`config.mk`:
```
export PLATFORM = ihp-sg13g2
export DESIGN_NAME = rr_grant_enc_flat
export DESIGN_NICKNAME = d
export VERILOG_FILES = /design/src/rtl/rr_grant_enc_if.sv /design/src/rtl/rr_grant_enc.sv /design/src/flat_wrapper.sv
export SDC_FILE = /design/constraint.sdc
export NUM_CORES = 1
export LEC_CHECK = 0
export BUFFER_PORTS_ARGS = -buffer_cell sg13g2_buf_2
export CAP_MARGIN = 30
export CORE_UTILIZATION = 50
export DETAILED_ROUTE_END_ITERATION = 16
export PLACE_DENSITY = 0.75
export RECOVER_POWER = 100
export SYNTH_ARGS = -nofsm -noshare
export SYNTH_HDL_FRONTEND = slang
export SYNTH_SLANG_ARGS = --single-unit
export TNS_END_PERCENT = 20
```
`constraint.sdc`:
```
create_clock -name clk -period 1.8 [get_ports clk]
set_clock_uncertainty 0.05 [all_clocks]
set_input_delay 0.09 -clock clk [delete_from_list [all_inputs] [get_ports clk]]
set_output_delay 0.09 -clock clk [all_outputs]
set_load 0.01 [all_outputs]
```
`src/rtl/rr_grant_enc_if.sv`:
```
// Bus bundle for rr_grant_enc: requester-side inputs and registered grant outputs.
// master = requester/decoder side, slave = arbiter.
interface rr_grant_enc_if;
  logic [7:0] req;
  logic       done;
  logic [2:0] X;
  logic       valid;
  logic       busy;
  logic       timeout;

  modport master (output req, output done, input X, input valid, input busy, input timeout);
  modport slave  (input req, input done, output X, output valid, output busy, output timeout);
endinterface

```
`src/rtl/rr_grant_enc.sv`:
```
// 8-requester round-robin arbiter driving a registered 3-bit grant index to a 3-to-8 decoder.
// Optional ARB_TIMEOUT_EN: forced release after HOLD_MAX cycles, pulsing timeout.
module rr_grant_enc #(
  parameter int unsigned HOLD_MAX = 15
) (
  input logic          clk,
  input logic          rst,
  rr_grant_enc_if.slave bus
);

  typedef enum logic {S_IDLE, S_GRANT} state_t;

  state_t     r_state, w_state_nxt;
  logic [2:0] r_x, w_x_nxt;
  logic [2:0] r_ptr, w_ptr_nxt;
  logic       r_valid, w_valid_nxt;
  logic       r_timeout, w_timeout_nxt;
  logic [2:0] w_pick, w_idx;
  logic       w_any;
  logic       w_rel_user;
  logic       w_hold_exp;

  if (HOLD_MAX < 1 || HOLD_MAX > 255) begin : g_bad_hold
    $error("rr_grant_enc: HOLD_MAX must be in 1..255");
  end

`ifdef ARB_TIMEOUT_EN
  logic [7:0] r_hold_cnt;

  always_ff @(posedge clk) begin
    if (rst) begin
      r_hold_cnt <= '0;
    end else if (r_state == S_IDLE) begin
      r_hold_cnt <= '0;
    end else if (r_hold_cnt != 8'hFF) begin
      r_hold_cnt <= r_hold_cnt + 8'd1;
    end
  end

  assign w_hold_exp = (r_hold_cnt == 8'(HOLD_MAX - 1));
`else
  assign w_hold_exp = 1'b0;
`endif

  // First set request scanning upward from r_ptr with 3-bit wrap.
  always_comb begin
    w_pick = '0;
    w_any  = 1'b0;
    w_idx  = '0;
    for (int unsigned k = 0; k < 8; k++) begin
      w_idx = r_ptr + 3'(k);
      if (!w_any && bus.req[w_idx]) begin
        w_any  = 1'b1;
        w_pick = w_idx;
      end
    end
  end

  assign w_rel_user = bus.done | ~bus.req[r_x];

  always_comb begin
    w_state_nxt   = r_state;
    w_x_nxt       = r_x;
    w_valid_nxt   = r_valid;
    w_ptr_nxt     = r_ptr;
    w_timeout_nxt = 1'b0;
    case (r_state)
      S_IDLE: begin
        if (w_any) begin
          w_state_nxt = S_GRANT;
          w_x_nxt     = w_pick;
          w_valid_nxt = 1'b1;
        end
      end
      S_GRANT: begin
        if (w_rel_user || w_hold_exp) begin
          w_state_nxt   = S_IDLE;
          w_valid_nxt   = 1'b0;
          w_ptr_nxt     = r_x + 3'd1;
          w_timeout_nxt = ~w_rel_user & w_hold_exp;
        end
      end
      default: w_state_nxt = S_IDLE;
    endcase
  end

  always_ff @(posedge clk) begin
    if (rst) begin
      r_state   <= S_IDLE;
      r_x       <= '0;
      r_valid   <= 1'b0;
      r_ptr     <= '0;
      r_timeout <= 1'b0;
    end else begin
      r_state   <= w_state_nxt;
      r_x       <= w_x_nxt;
      r_valid   <= w_valid_nxt;
      r_ptr     <= w_ptr_nxt;
      r_timeout <= w_timeout_nxt;
    end
  end

  assign bus.X       = r_x;
  assign bus.valid   = r_valid;
  assign bus.busy    = (r_state == S_GRANT);
  assign bus.timeout = r_timeout;

endmodule

```
`src/flat_wrapper.sv`:
```
// flat-port wrapper written by rule: the top's interface ports become plain ports
module rr_grant_enc_flat 
#(
  parameter int unsigned HOLD_MAX = 15
)
  (clk, rst, bus_req, bus_done, bus_X, bus_valid, bus_busy, bus_timeout);
  rr_grant_enc_if bus_i ();
  input logic clk;
  input logic rst;
  input wire logic [$bits(bus_i.req)-1:0] bus_req;
  input wire logic [$bits(bus_i.done)-1:0] bus_done;
  output wire logic [$bits(bus_i.X)-1:0] bus_X;
  output wire logic [$bits(bus_i.valid)-1:0] bus_valid;
  output wire logic [$bits(bus_i.busy)-1:0] bus_busy;
  output wire logic [$bits(bus_i.timeout)-1:0] bus_timeout;
  assign bus_i.req = bus_req;
  assign bus_i.done = bus_done;
  assign bus_X = bus_i.X;
  assign bus_valid = bus_i.valid;
  assign bus_busy = bus_i.busy;
  assign bus_timeout = bus_i.timeout;
  rr_grant_enc #(.HOLD_MAX(HOLD_MAX)) u_core (.clk(clk), .rst(rst), .bus(bus_i));
endmodule
```
==> results_dict.tcl, run 1 <==
set metrics [dict create \
    reg2reg_slack_ps 110 \
    worstSetupEndpointType "register" \
    required_ps 1780 \
    synthesis.area_um2 2480 \
    core_um2 4770 \
    area_growth_pct 8.41 \
    synthFlopType "dfrbpq_1" \
    gr-total-overflow 0 \
    ios 17 \
    gp_congestion 0.486 \
    wirelength_mm 5.24 \
    antenna_found_initial 0 \
    cts_max_level 1 \
    yosysTopAreaCellShare_pct 16.9 \
    yosysWarnings 1 \
    dieArea_um2 11100 \
    track_usage_pct 6.74 \
    path_class "reg -> reg" \
    yosysTopAreaCell "mux4_1" \
    power_density_nw_per_um2 361 \
    tapCellCount 0 \
    insertion_delay_ps 170 \
    final-setup-viol-count 0 \
    cts_tree "done" \
    root_buffer "buf_4" \
    grt_setup_unrepaired "false" \
    dp_hpwl_mm 4.20 \
    portBuffers 15 \
    drv_fanout 0 \
    regToRegStartpoint "u_core.r_ptr[2]$_SDFFE_PP0P_" \
    drtIter0Drc 121 \
    whs_path_depth 2 \
    power_leakage_uw 0.144 \
    die_w_um 105 \
    hp-class "in -> reg" \
    cp_max_fo 7 \
    busiest_layer "Metal2" \
    vias 1468 \
    grt_pass1_vias 1415 \
    grt_pass1_wl_mm 8.58 \
    avgSynthCellArea_um2 13.9 \
    dr.pass1.iters 4 \
    clock_path_buffers 2 \
    startpoint_type "register" \
    use_metal4_pct 0 \
    vias_per_cell 6.99 \
    cts.sink_count 8 \
    post_drt_wl_per_cell_um 24.9 \
    cts_buffers 3 \
    status "complete, no violations" \
    hold_viol 0 \
    gr-usage-metal2_pct 18.6 \
    antenna_cells 0 \
    dp_slack_ps -41.4 \
    cp.arrival_ps 1670 \
    slew_viol_final 0 \
    worst_pin_slew_ps 227 \
    postRouteAntennaNets 0 \
    rows 18 \
    final_nets 223 \
    die_h_um 105 \
    hold_start "rst" \
    synthCells 178 \
    synth-seq-cells 8 \
    fin_crit_ps 1690 \
    r2r_end "u_core.bus.X[2]$_SDFFE_PP0P_" \
    fin_ws_ps 108 \
    grt_max_degree 9 \
    reg2reg_depth 8 \
    clk_pin_slew_ps 40 \
    cap_violations 0 \
    synth_area_leaders "mux4_1 17%, dfrbpq_1 16%, mux2_1 5.8%, nor2_1 5.8%, a21oi_1 5.5%" \
    slew_headroom_pct 90.9 \
    drc_errors 0 \
    synth-seq-area-share_pct 15.8 \
    setup_tns_ps 0 \
    drive_gt1_share_pct 13.3 \
    fmax_ghz 0.591 \
    ys_types 35 \
    min_to "u_core.r_ptr[0]$_SDFFE_PP0P_" \
    grtUsagemetal3_pct 9.51 \
    start_util_pct 52.1 \
    ir_worst_vdd_uv 2150 \
    post-route-period-util_pct 94.0 \
]
[synthesized netlist by cell type, types with 3 or more instances]
master	count
a21o_1	5
a21oi_1	15
a221oi_1	8
a22oi_1	3
and2_1	8
buf_1	6
buf_2	5
buf_4	4
dfrbpq_1	8
inv_1	5
mux2_1	8
mux2_2	3
mux4_1	11
nand2_1	12
nand2b_1	5
nand3_1	3
nand3b_1	5
nand4_1	5
nor2_1	20
nor2b_1	8
o21ai_1	10
or2_1	4
[cells by family after synthesis]
kind of cell / Yosys count / synth area share (%)
DFF: 8 / 15.8
muxes: 22 / 25.1
xor gates and xnor gates: 3 / 1.75
AOI/OAI and AO/OA: 41 / 17.7
and+or+nand+nor: 79 / 28.9
other: 2 / 0.585
buffers and inverters: 23 / 10.1
[cell type report]
type / count / area [um2]
Timing Repair Buffer: 39 / 334
Multi-Input combinational cell: 145 / 1820
Sequential cell: 8 / 394
Tie cell: 9 / 65.3
Clock buffer: 3 / 43.5
Inverter: 6 / 34.5
Fill cell: 271 / 2080
[critical path, cell delays in order (launching register included)]
cell and delay, ps:
dfrbpq_1 280, buf_4 180, mux4_1 250, a21o_1 110, a21oi_1 110, nand4_1 170, nand2b_1 170, a221oi_1 70
a221oi_1 150
[how the worst max path moves through the flow]
stage / from / endpoint / depth (start not counted) / slack, ps
finish: u_core.r_ptr[2]$_SDFFE_PP0P_ / u_core.bus.X[2]$_SDFFE_PP0P_ / 8 / 110
global route: u_core.r_ptr[1]$_SDFFE_PP0P_ / u_core.bus.X[1]$_SDFFE_PP0P_ / 9 / 10
CTS: u_core.r_ptr[1]$_SDFFE_PP0P_ / u_core.bus.X[1]$_SDFFE_PP0P_ / 9 / 30
detailed placement: u_core.r_ptr[1]$_SDFFE_PP0P_ / u_core.bus.X[1]$_SDFFE_PP0P_ / 9 / -40
global placement: u_core.r_ptr[1]$_SDFFE_PP0P_ / u_core.bus.X[2]$_SDFFE_PP0P_ / 10 / 60
floorplan: u_core.r_ptr[1]$_SDFFE_PP0P_ / u_core.bus.X[1]$_SDFFE_PP0P_ / 8 / 330
[cell usage in the layout (no fill, tap or decap), types with 6 or more instances in the layout]
| master | count |
|---|---|
| mux2_1 | 8 |
| tiehi | 8 |
| mux4_1 | 11 |
| nand2_1 | 12 |
| nor2_1 | 20 |
| dfrbpq_1 | 7 |
| o21ai_1 | 10 |
| and2_1 | 8 |
| buf_2 | 15 |
| nor2b_1 | 8 |
| a221oi_1 | 8 |
| a21oi_1 | 15 |
| nand2b_1 | 6 |
| buf_1 | 22 |
[metrics by stage]
step | cells | total power (uW) | util (%) | hold WS, ps | cell area (um2)
6_report | 210 | 971 | 56.4 | 50.9 | 2690
5_1_grt | 210 | 1030 | 56.4 | 63.9 | 2690
4_1_cts | 209 | 950 | 55.9 | 49.2 | 2670
3_5_place_dp | 206 | 840 | 55.0 | 229 | 2620
3_3_place_gp | 206 | 822 | 55.0 | 223 | 2620
2_1_floorplan | 185 | 745 | - | 95.8 | 2530
[registers in the layout, summed over array words and instances (netlist names)]
register,flops
u_core.bus.X,3
u_core.bus.busy,1
u_core.bus.valid,1
u_core.r_ptr,3
[layer usage]
metal   part of all wire [%]  wire length [um]
Metal2                    52              2710
Metal3                    42              2210
Metal4                   6.2               323
Metal5                     0                 0
[power by group]
| group | total (uW) | internal, uW | switching (uW) |
|---|---|---|---|
| sequential | 316 | 280 | 36.1 |
| clock | 110 | 61.1 | 48.8 |
| combinational | 545 | 277 | 267 |
| total | 971 | 619 | 352 |
[timing repair]
item / CTS / global route
hold buffers: 0 / 0
setup buffers: 0 / 1
resized for setup: 1 / 6
endpoints found under the setup margin: 2 / 2
cloned: 0 / 0
pin swaps: 0 / 1
(Power assumes the default switching activity.)
==> run 2: changes to the inputs <==
--- a/config.mk
+++ b/config.mk
@@ -5,11 +5,11 @@
 export SDC_FILE = /design/constraint.sdc
 export NUM_CORES = 1
 export LEC_CHECK = 0
-export BUFFER_PORTS_ARGS = -buffer_cell sg13g2_buf_2
+export BUFFER_PORTS_ARGS = -buffer_cell sg13g2_buf_4
 export CAP_MARGIN = 30
 export CORE_UTILIZATION = 50
 export DETAILED_ROUTE_END_ITERATION = 16
-export PLACE_DENSITY = 0.75
+export PLACE_DENSITY = 0.79
 export RECOVER_POWER = 100
 export SYNTH_ARGS = -nofsm -noshare
 export SYNTH_HDL_FRONTEND = slang
==> run 2 against run 1 <==
  * Count of clock-buffer cells in the layout unchanged
  * Worst setup slack improved by 1.8 ps
  * Sequential power about the same
  * First-iteration DRC count increased by 67%
  * Fmax increased by 0.11%
  * Critical path type unchanged
  * Total power decreased by 0.43%
  * Global-route usage about the same
  * Non-clock buffer count unchanged
==> results_dict.tcl, run 2 (synthesized netlist as in run 1, its figures left out) <==
set metrics [dict create \
    status "complete, no violations" \
    worst_pin_slew_ps 250 \
    cts_buffers 3 \
    dr.pass1.iters 4 \
    cp.arrival_ps 1670 \
    hold_start "rst" \
    start_util_pct 52.1 \
    track_usage_pct 6.78 \
    final_nets 223 \
    multi_input_area_um2 1830 \
    crit_family "compound AO/OA/AOI/OAI gates" \
    power_density_nw_per_um2 348 \
    dp_hpwl_mm 4.16 \
    slew_headroom_pct 90.0 \
    core_um2 4770 \
    cpMostUsedCell "a221oi_1" \
    reg2reg_depth 10 \
    antenna_found_initial 0 \
    fin_crit_ps 1690 \
    startpoint_type "register" \
    clock_path_buffers 2 \
    cts.sink_count 8 \
    drv_fanout 0 \
    final-setup-viol-count 0 \
    required_ps 1780 \
    num-fill-cells 287 \
    regArea_um2 394 \
    die_h_um 105 \
    power_frac_clock_pct 10.7 \
    final_cell_mix "20 x nor2_1, 20 x buf_1, 15 x a21oi_1, 14 x buf_4, 12 x nand2_1" \
    p_comb_share_pct 56.5 \
    power_leakage_uw 0.134 \
    grt_pass1_vias 1396 \
    die_w_um 105 \
    regToRegStartpoint "u_core.r_ptr[2]$_SDFFE_PP0P_" \
    cts_tree "done" \
    reg2reg_slack_ps 110 \
    final_util_pct 58.2 \
    p_sw_share_pct 35.3 \
    grt_max_degree 9 \
    fmax_ghz 0.592 \
    power_switching_uw 341 \
    portBuffers 15 \
    p_seq_share_pct 32.8 \
    crit_buf_inv 3 \
    ir_worst_vdd_uv 3090 \
    rows 18 \
    gp_congestion 0.512 \
    setup_tns_ps 0 \
    wirelength_mm 5.23 \
    root_buffer "buf_4" \
    vias 1427 \
    antenna_cells 0 \
    min_to "u_core.bus.X[1]$_SDFFE_PP0P_" \
    tapCellCount 0 \
    cap_violations 0 \
    cp_max_fo 8 \
    grt_pass1_wl_mm 8.55 \
    r2r_end "u_core.bus.X[2]$_SDFFE_PP0P_" \
    hp-class "in -> reg" \
    vias_per_cell 6.80 \
    dieArea_um2 11100 \
    cpMaxStageDelayCell "dfrbpq_1" \
    postRouteAntennaNets 0 \
    slew_viol_final 0 \
    gr-total-overflow 0 \
    post_drt_wl_per_cell_um 24.9 \
    whs_path_depth 2 \
    ios 17 \
    worstSetupEndpointType "register" \
    hold_viol 0 \
    drc_errors 0 \
    post-route-period-util_pct 93.9 \
    clk_pin_slew_ps 40 \
    drive_gt1_share_pct 12.9 \
    path_class "reg -> reg" \
    area_growth_pct 11.8 \
    cts_max_level 1 \
    max_stage_delay_ps 280 \
    insertion_delay_ps 170 \
    drtIter0Drc 202 \
    internal-power_uw 625 \
    critical_path.cell_chain "buf_4 > buf_2 > buf_2 > nor2b_1 > a221oi_1 > a21o_1 > a221oi_1 > o21ai_1 > nand2_1 > a221oi_1" \
]
[run 2: timing repair]
item | CTS | global route
endpoints found under the setup margin | 0 | 3
setup buffers | 0 | 0
gates resized for setup | 0 | 4
hold buffers | 0 | 0
[run 2: worst max-delay path by stage]
stage,startpoint,cells past startpoint,endpoint
final,u_core.r_ptr[2]$_SDFFE_PP0P_,10,u_core.bus.X[2]$_SDFFE_PP0P_
after global routing,u_core.r_ptr[1]$_SDFFE_PP0P_,7,u_core.bus.X[1]$_SDFFE_PP0P_
after CTS,u_core.r_ptr[1]$_SDFFE_PP0P_,10,u_core.bus.X[2]$_SDFFE_PP0P_
after detailed placement,u_core.r_ptr[1]$_SDFFE_PP0P_,10,u_core.bus.X[2]$_SDFFE_PP0P_
after global placement,u_core.r_ptr[1]$_SDFFE_PP0P_,10,u_core.bus.X[2]$_SDFFE_PP0P_
after floorplan,u_core.r_ptr[1]$_SDFFE_PP0P_,8,u_core.bus.X[1]$_SDFFE_PP0P_
[run 2: cell type report]
class	count	share of cell area, %
repair buffers	39	14.9
multi-input cells	145	65.8
flip-flops and latches	8	14.2
tie cells	9	2.35
inverters	6	1.24
clock buffers	3	1.57
[run 2: metal layers]
layer	wire (um)	vias to the layer above	GRT usage, %
Metal5	0	-	0
Metal4	366	0	0.398
Metal3	2060	57	9.05
Metal2	2800	650	19.0
Metal1	-	720	-
[run 2: power groups by stage]
stage	Combinational [uW]	Sequential [uW]	Clock [uW]
floorplan	447	299	0
global placement	526	318	0
detailed placement	540	320	0
CTS	541	317	109
global route	596	320	118
finish	546	317	104
[run 2: through the flow]
stage / setup WS, ps / cell area [um2] / power [uW] / hold slack (ps) / instances
after CTS: 5.32 / 2770 / 967 / 26.2 / 210
final: 110 / 2780 / 967 / 31.6 / 210
after detailed placement: 32.7 / 2730 / 859 / 206 / 207
after global placement: 94.5 / 2730 / 844 / 204 / 207
after global routing: -10.4 / 2780 / 1030 / 31.1 / 210
after floorplan: 329 / 2530 / 745 / 95.8 / 185
[run 2: worst register-to-register path, delay by kind of cell, from the launching register on]
family	cells	stage delay, ps
compound gates	5	570
buf+inv	3	440
flops	1	280
simple gates	2	220
==> run 3: changes to the inputs <==
--- a/config.mk
+++ b/config.mk
@@ -5,12 +5,15 @@
 export SDC_FILE = /design/constraint.sdc
 export NUM_CORES = 1
 export LEC_CHECK = 0
+export ABC_AREA = 1
 export BUFFER_PORTS_ARGS = -buffer_cell sg13g2_buf_4
 export CAP_MARGIN = 30
-export CORE_UTILIZATION = 50
+export CORE_AREA = 24 24 87 90
 export DETAILED_ROUTE_END_ITERATION = 16
-export PLACE_DENSITY = 0.79
+export DIE_AREA = 0 0 111 114
+export PLACE_DENSITY = 0.78
 export RECOVER_POWER = 100
+export SLEW_MARGIN = 40
 export SYNTH_ARGS = -nofsm -noshare
 export SYNTH_HDL_FRONTEND = slang
 export SYNTH_SLANG_ARGS = --single-unit
==> run 3 against run 2 <==
  * Synthesized cell count shrank 3.4%
  * Combinational power grew 70%
  * Sequential share of layout area rose by 3.5 points
  * Clock power is 29% lower
  * Sequential power rose by 14%
  * Register-to-register slack worse by 20 ps
  * Area after synthesis down 25%
  * Fmax down 1.3%
  * First-iteration DRC count shrank 61%
  * Critical path depth up 2
  * Worst hold slack better by 57 ps
  * Cell count up 0.95%
  * Highest routed layer unchanged
==> results_dict.tcl, run 3 <==
set metrics [dict create \
    post_drt_wl_per_cell_um 20.9 \
    p_sw_share_pct 47.7 \
    dp_hpwl_mm 3.57 \
    avgSynthCellArea_um2 10.8 \
    ios 17 \
    clock_path_buffers 2 \
    fmax_ghz 0.584 \
    gr-total-overflow 0 \
    cp.depth 12 \
    whs_ps 88.2 \
    reg2reg_depth 12 \
    vias_per_cell 5.92 \
    synthCells 172 \
    crit_buf_inv 3 \
    dp_slack_ps 83.3 \
    slew_viol_final 0 \
    cts_tree "done" \
    p_comb_share_pct 68.1 \
    worst_pin_slew_ps 228 \
    yosysTopAreaCellShare_pct 21.1 \
    rows 16 \
    antenna_cells 0 \
    ys_types 25 \
    cpMaxStageDelayCell "dfrbpq_2" \
    track_usage_pct 4.72 \
    die_h_um 114 \
    fin_ws_ps 87.5 \
    synth_comb_area_leader "simple AND/OR/NAND/NOR gates" \
    final_cell_mix "48 x nand2_1, 26 x nand3_1, 16 x buf_1, 14 x inv_1, 14 x nor2_1" \
    worstSetupEndpointType "register" \
    synthFlopType "dfrbpq_1" \
    clk_pin_slew_ps 60 \
    synth-compound-area-share_pct 10.3 \
    cp_max_fo 6 \
    post-route-period-util_pct 95.1 \
    tapCellCount 0 \
    power_frac_clock_pct 5.5 \
    startpoint_type "register" \
    vias 1255 \
    cp.arrival_ps 1700 \
    grt_pass1_wl_mm 6.61 \
    synth-seq-cells 8 \
    required_ps 1780 \
    drtIter0Drc 78 \
    drv_fanout 0 \
    insertion_delay_ps 160 \
    max_stage_delay_ps 240 \
    root_buffer "buf_2" \
    muxShareOfSynthArea_pct 0.976 \
    cap_violations 0 \
    final_util_pct 58.8 \
    final-setup-viol-count 0 \
    portBuffers 15 \
    whs_path_depth 3 \
    final_common_cell "nand2_1" \
    core_um2 3800 \
    fin_crit_ps 1710 \
    area_growth_pct 20.2 \
    status "complete, no violations" \
    path_class "reg -> reg" \
    synth_xor_area_share_pct 3.90 \
    cts.sink_count 8 \
    ir_worst_vdd_uv 10300 \
    drc_errors 0 \
    synth-simple-area-share_pct 53.8 \
    hp-class "in -> reg" \
    dr.pass1.iters 4 \
    setup_tns_ps 0 \
    cts_hold_buf 0 \
    gp_congestion 0.473 \
    power_switching_uw 649 \
    grt_pass1_vias 1122 \
    start_util_pct 48.9 \
    synth-seq-area-share_pct 21.1 \
    yosysWarnings 1 \
    grt_max_degree 8 \
    die_w_um 111 \
    synthTopCellsByCount "48 x nand2_1, 26 x nand3_1, 15 x inv_1" \
    cts_max_level 1 \
    yosysTopAreaCell "dfrbpq_1" \
    yosysMostFrequentCell "nand2_1" \
    p_seq_share_pct 26.5 \
    hold_viol 0 \
    total_power_uw 1360 \
    postRouteAntennaNets 0 \
    power_density_nw_per_um2 609 \
    antenna_found_initial 0 \
    crit_family "simple AND/OR/NAND/NOR gates" \
    synthesis.area_um2 1860 \
    final_nets 225 \
    cts_buffers 3 \
    power_leakage_uw 0.107 \
    synth_area_leaders "dfrbpq_1 21%, nand2_1 19%, nand3_1 13%, nor2_1 5.5%, a21oi_1 4.9%" \
    internal-power_uw 711 \
    wirelength_mm 4.42 \
    slew_headroom_pct 90.9 \
    critical_path.cell_chain "inv_4 > buf_1 > nand2_1 > nand3_1 > nand3_1 > nand2_2 > nor3_2 > nand4_1 > nor3_2 > nor2b_2 > buf_1 > a21oi_1" \
    dieArea_um2 12700 \
    drive_gt1_share_pct 16.5 \
]
==> run 3: cell count changes after synthesis, moves of 7 or more <==
| cell | delta |
|---|---|
| a221oi_1 | -8 |
| and2_1 | -7 |
| inv_1 | +10 |
| mux2_1 | -7 |
| mux4_1 | -11 |
| nand2_1 | +36 |
| nand3_1 | +23 |
==> run 3: power by group through the flow <==
stage	logic (uW)	clock network, uW	registers, uW
floorplan	663	0	354
global placement	815	0	361
detailed placement	839	0	363
CTS	842	76.9	359
global route	1030	85.6	367
finish	926	74.3	360
==> run 3: cells by family after synthesis <==
logic type             Yosys count
AO/OA/AOI/OAI                   20
flip-flops                       8
multiplexers                     1
AND/OR/NAND/NOR                116
other                            2
buffers and inverters           20
XOR/XNOR                         5
==> run 3: routing by layer <==
metal | vias up | wire length, um | track usage [%]
Metal2 | 540 | 2200 | 13.0
Metal1 | 638 | - | -
Metal5 | - | 0 | 0
Metal4 | 0 | 438 | 0
Metal3 | 77 | 1790 | 6.79
==> run 3: path summary, 6_finish.rpt <==
check / startpoint / to / slack (ps)
worst max-delay path: u_core.r_ptr[0]$_SDFFE_PP0P_ / u_core.bus.X[0]$_SDFFE_PP0P_ / 90
worst min register to register: u_core.bus.valid$_SDFFE_PP0P_ / u_core.bus.valid$_SDFFE_PP0P_ / 270
worst max register to register: u_core.r_ptr[0]$_SDFFE_PP0P_ / u_core.bus.X[0]$_SDFFE_PP0P_ / 90
worst min-delay path: rst / u_core.bus.X[1]$_SDFFE_PP0P_ / 90
==> run 3: final cells by class <==
cell class	count	area (um2)
clock buffers	3	27.2
fillers	226	1570
inverters	16	94.3
multi-input cells	142	1280
flip-flops and latches	8	396
tie cells	9	65.3
repair buffers	34	370
==> run 3: worst register-to-register path, stage by stage (launching register included) <==
cell and delay (ps):
dfrbpq_2 240, inv_4 40, buf_1 110, nand2_1 70, nand3_1 140, nand3_1 110
nand2_2 90, nor3_2 190, nand4_1 170, nor3_2 160, nor2b_2 70, buf_1 80
a21oi_1 70
==> run 3: metrics by stage <==
| step | cell area, um2 | std cells |
|---|---|---|
| 2_1_floorplan | 1910 | 179 |
| 3_3_place_gp | 2100 | 196 |
| 3_5_place_dp | 2100 | 196 |
| 4_1_cts | 2120 | 199 |
| 5_1_grt | 2240 | 212 |
| 6_report | 2240 | 212 |
==> run 3: repair_timing <==
action | 4_1_cts | 5_1_grt
setup endpoints to repair | 0 | 5
setup buffers | 0 | 13
resized for setup | 0 | 6
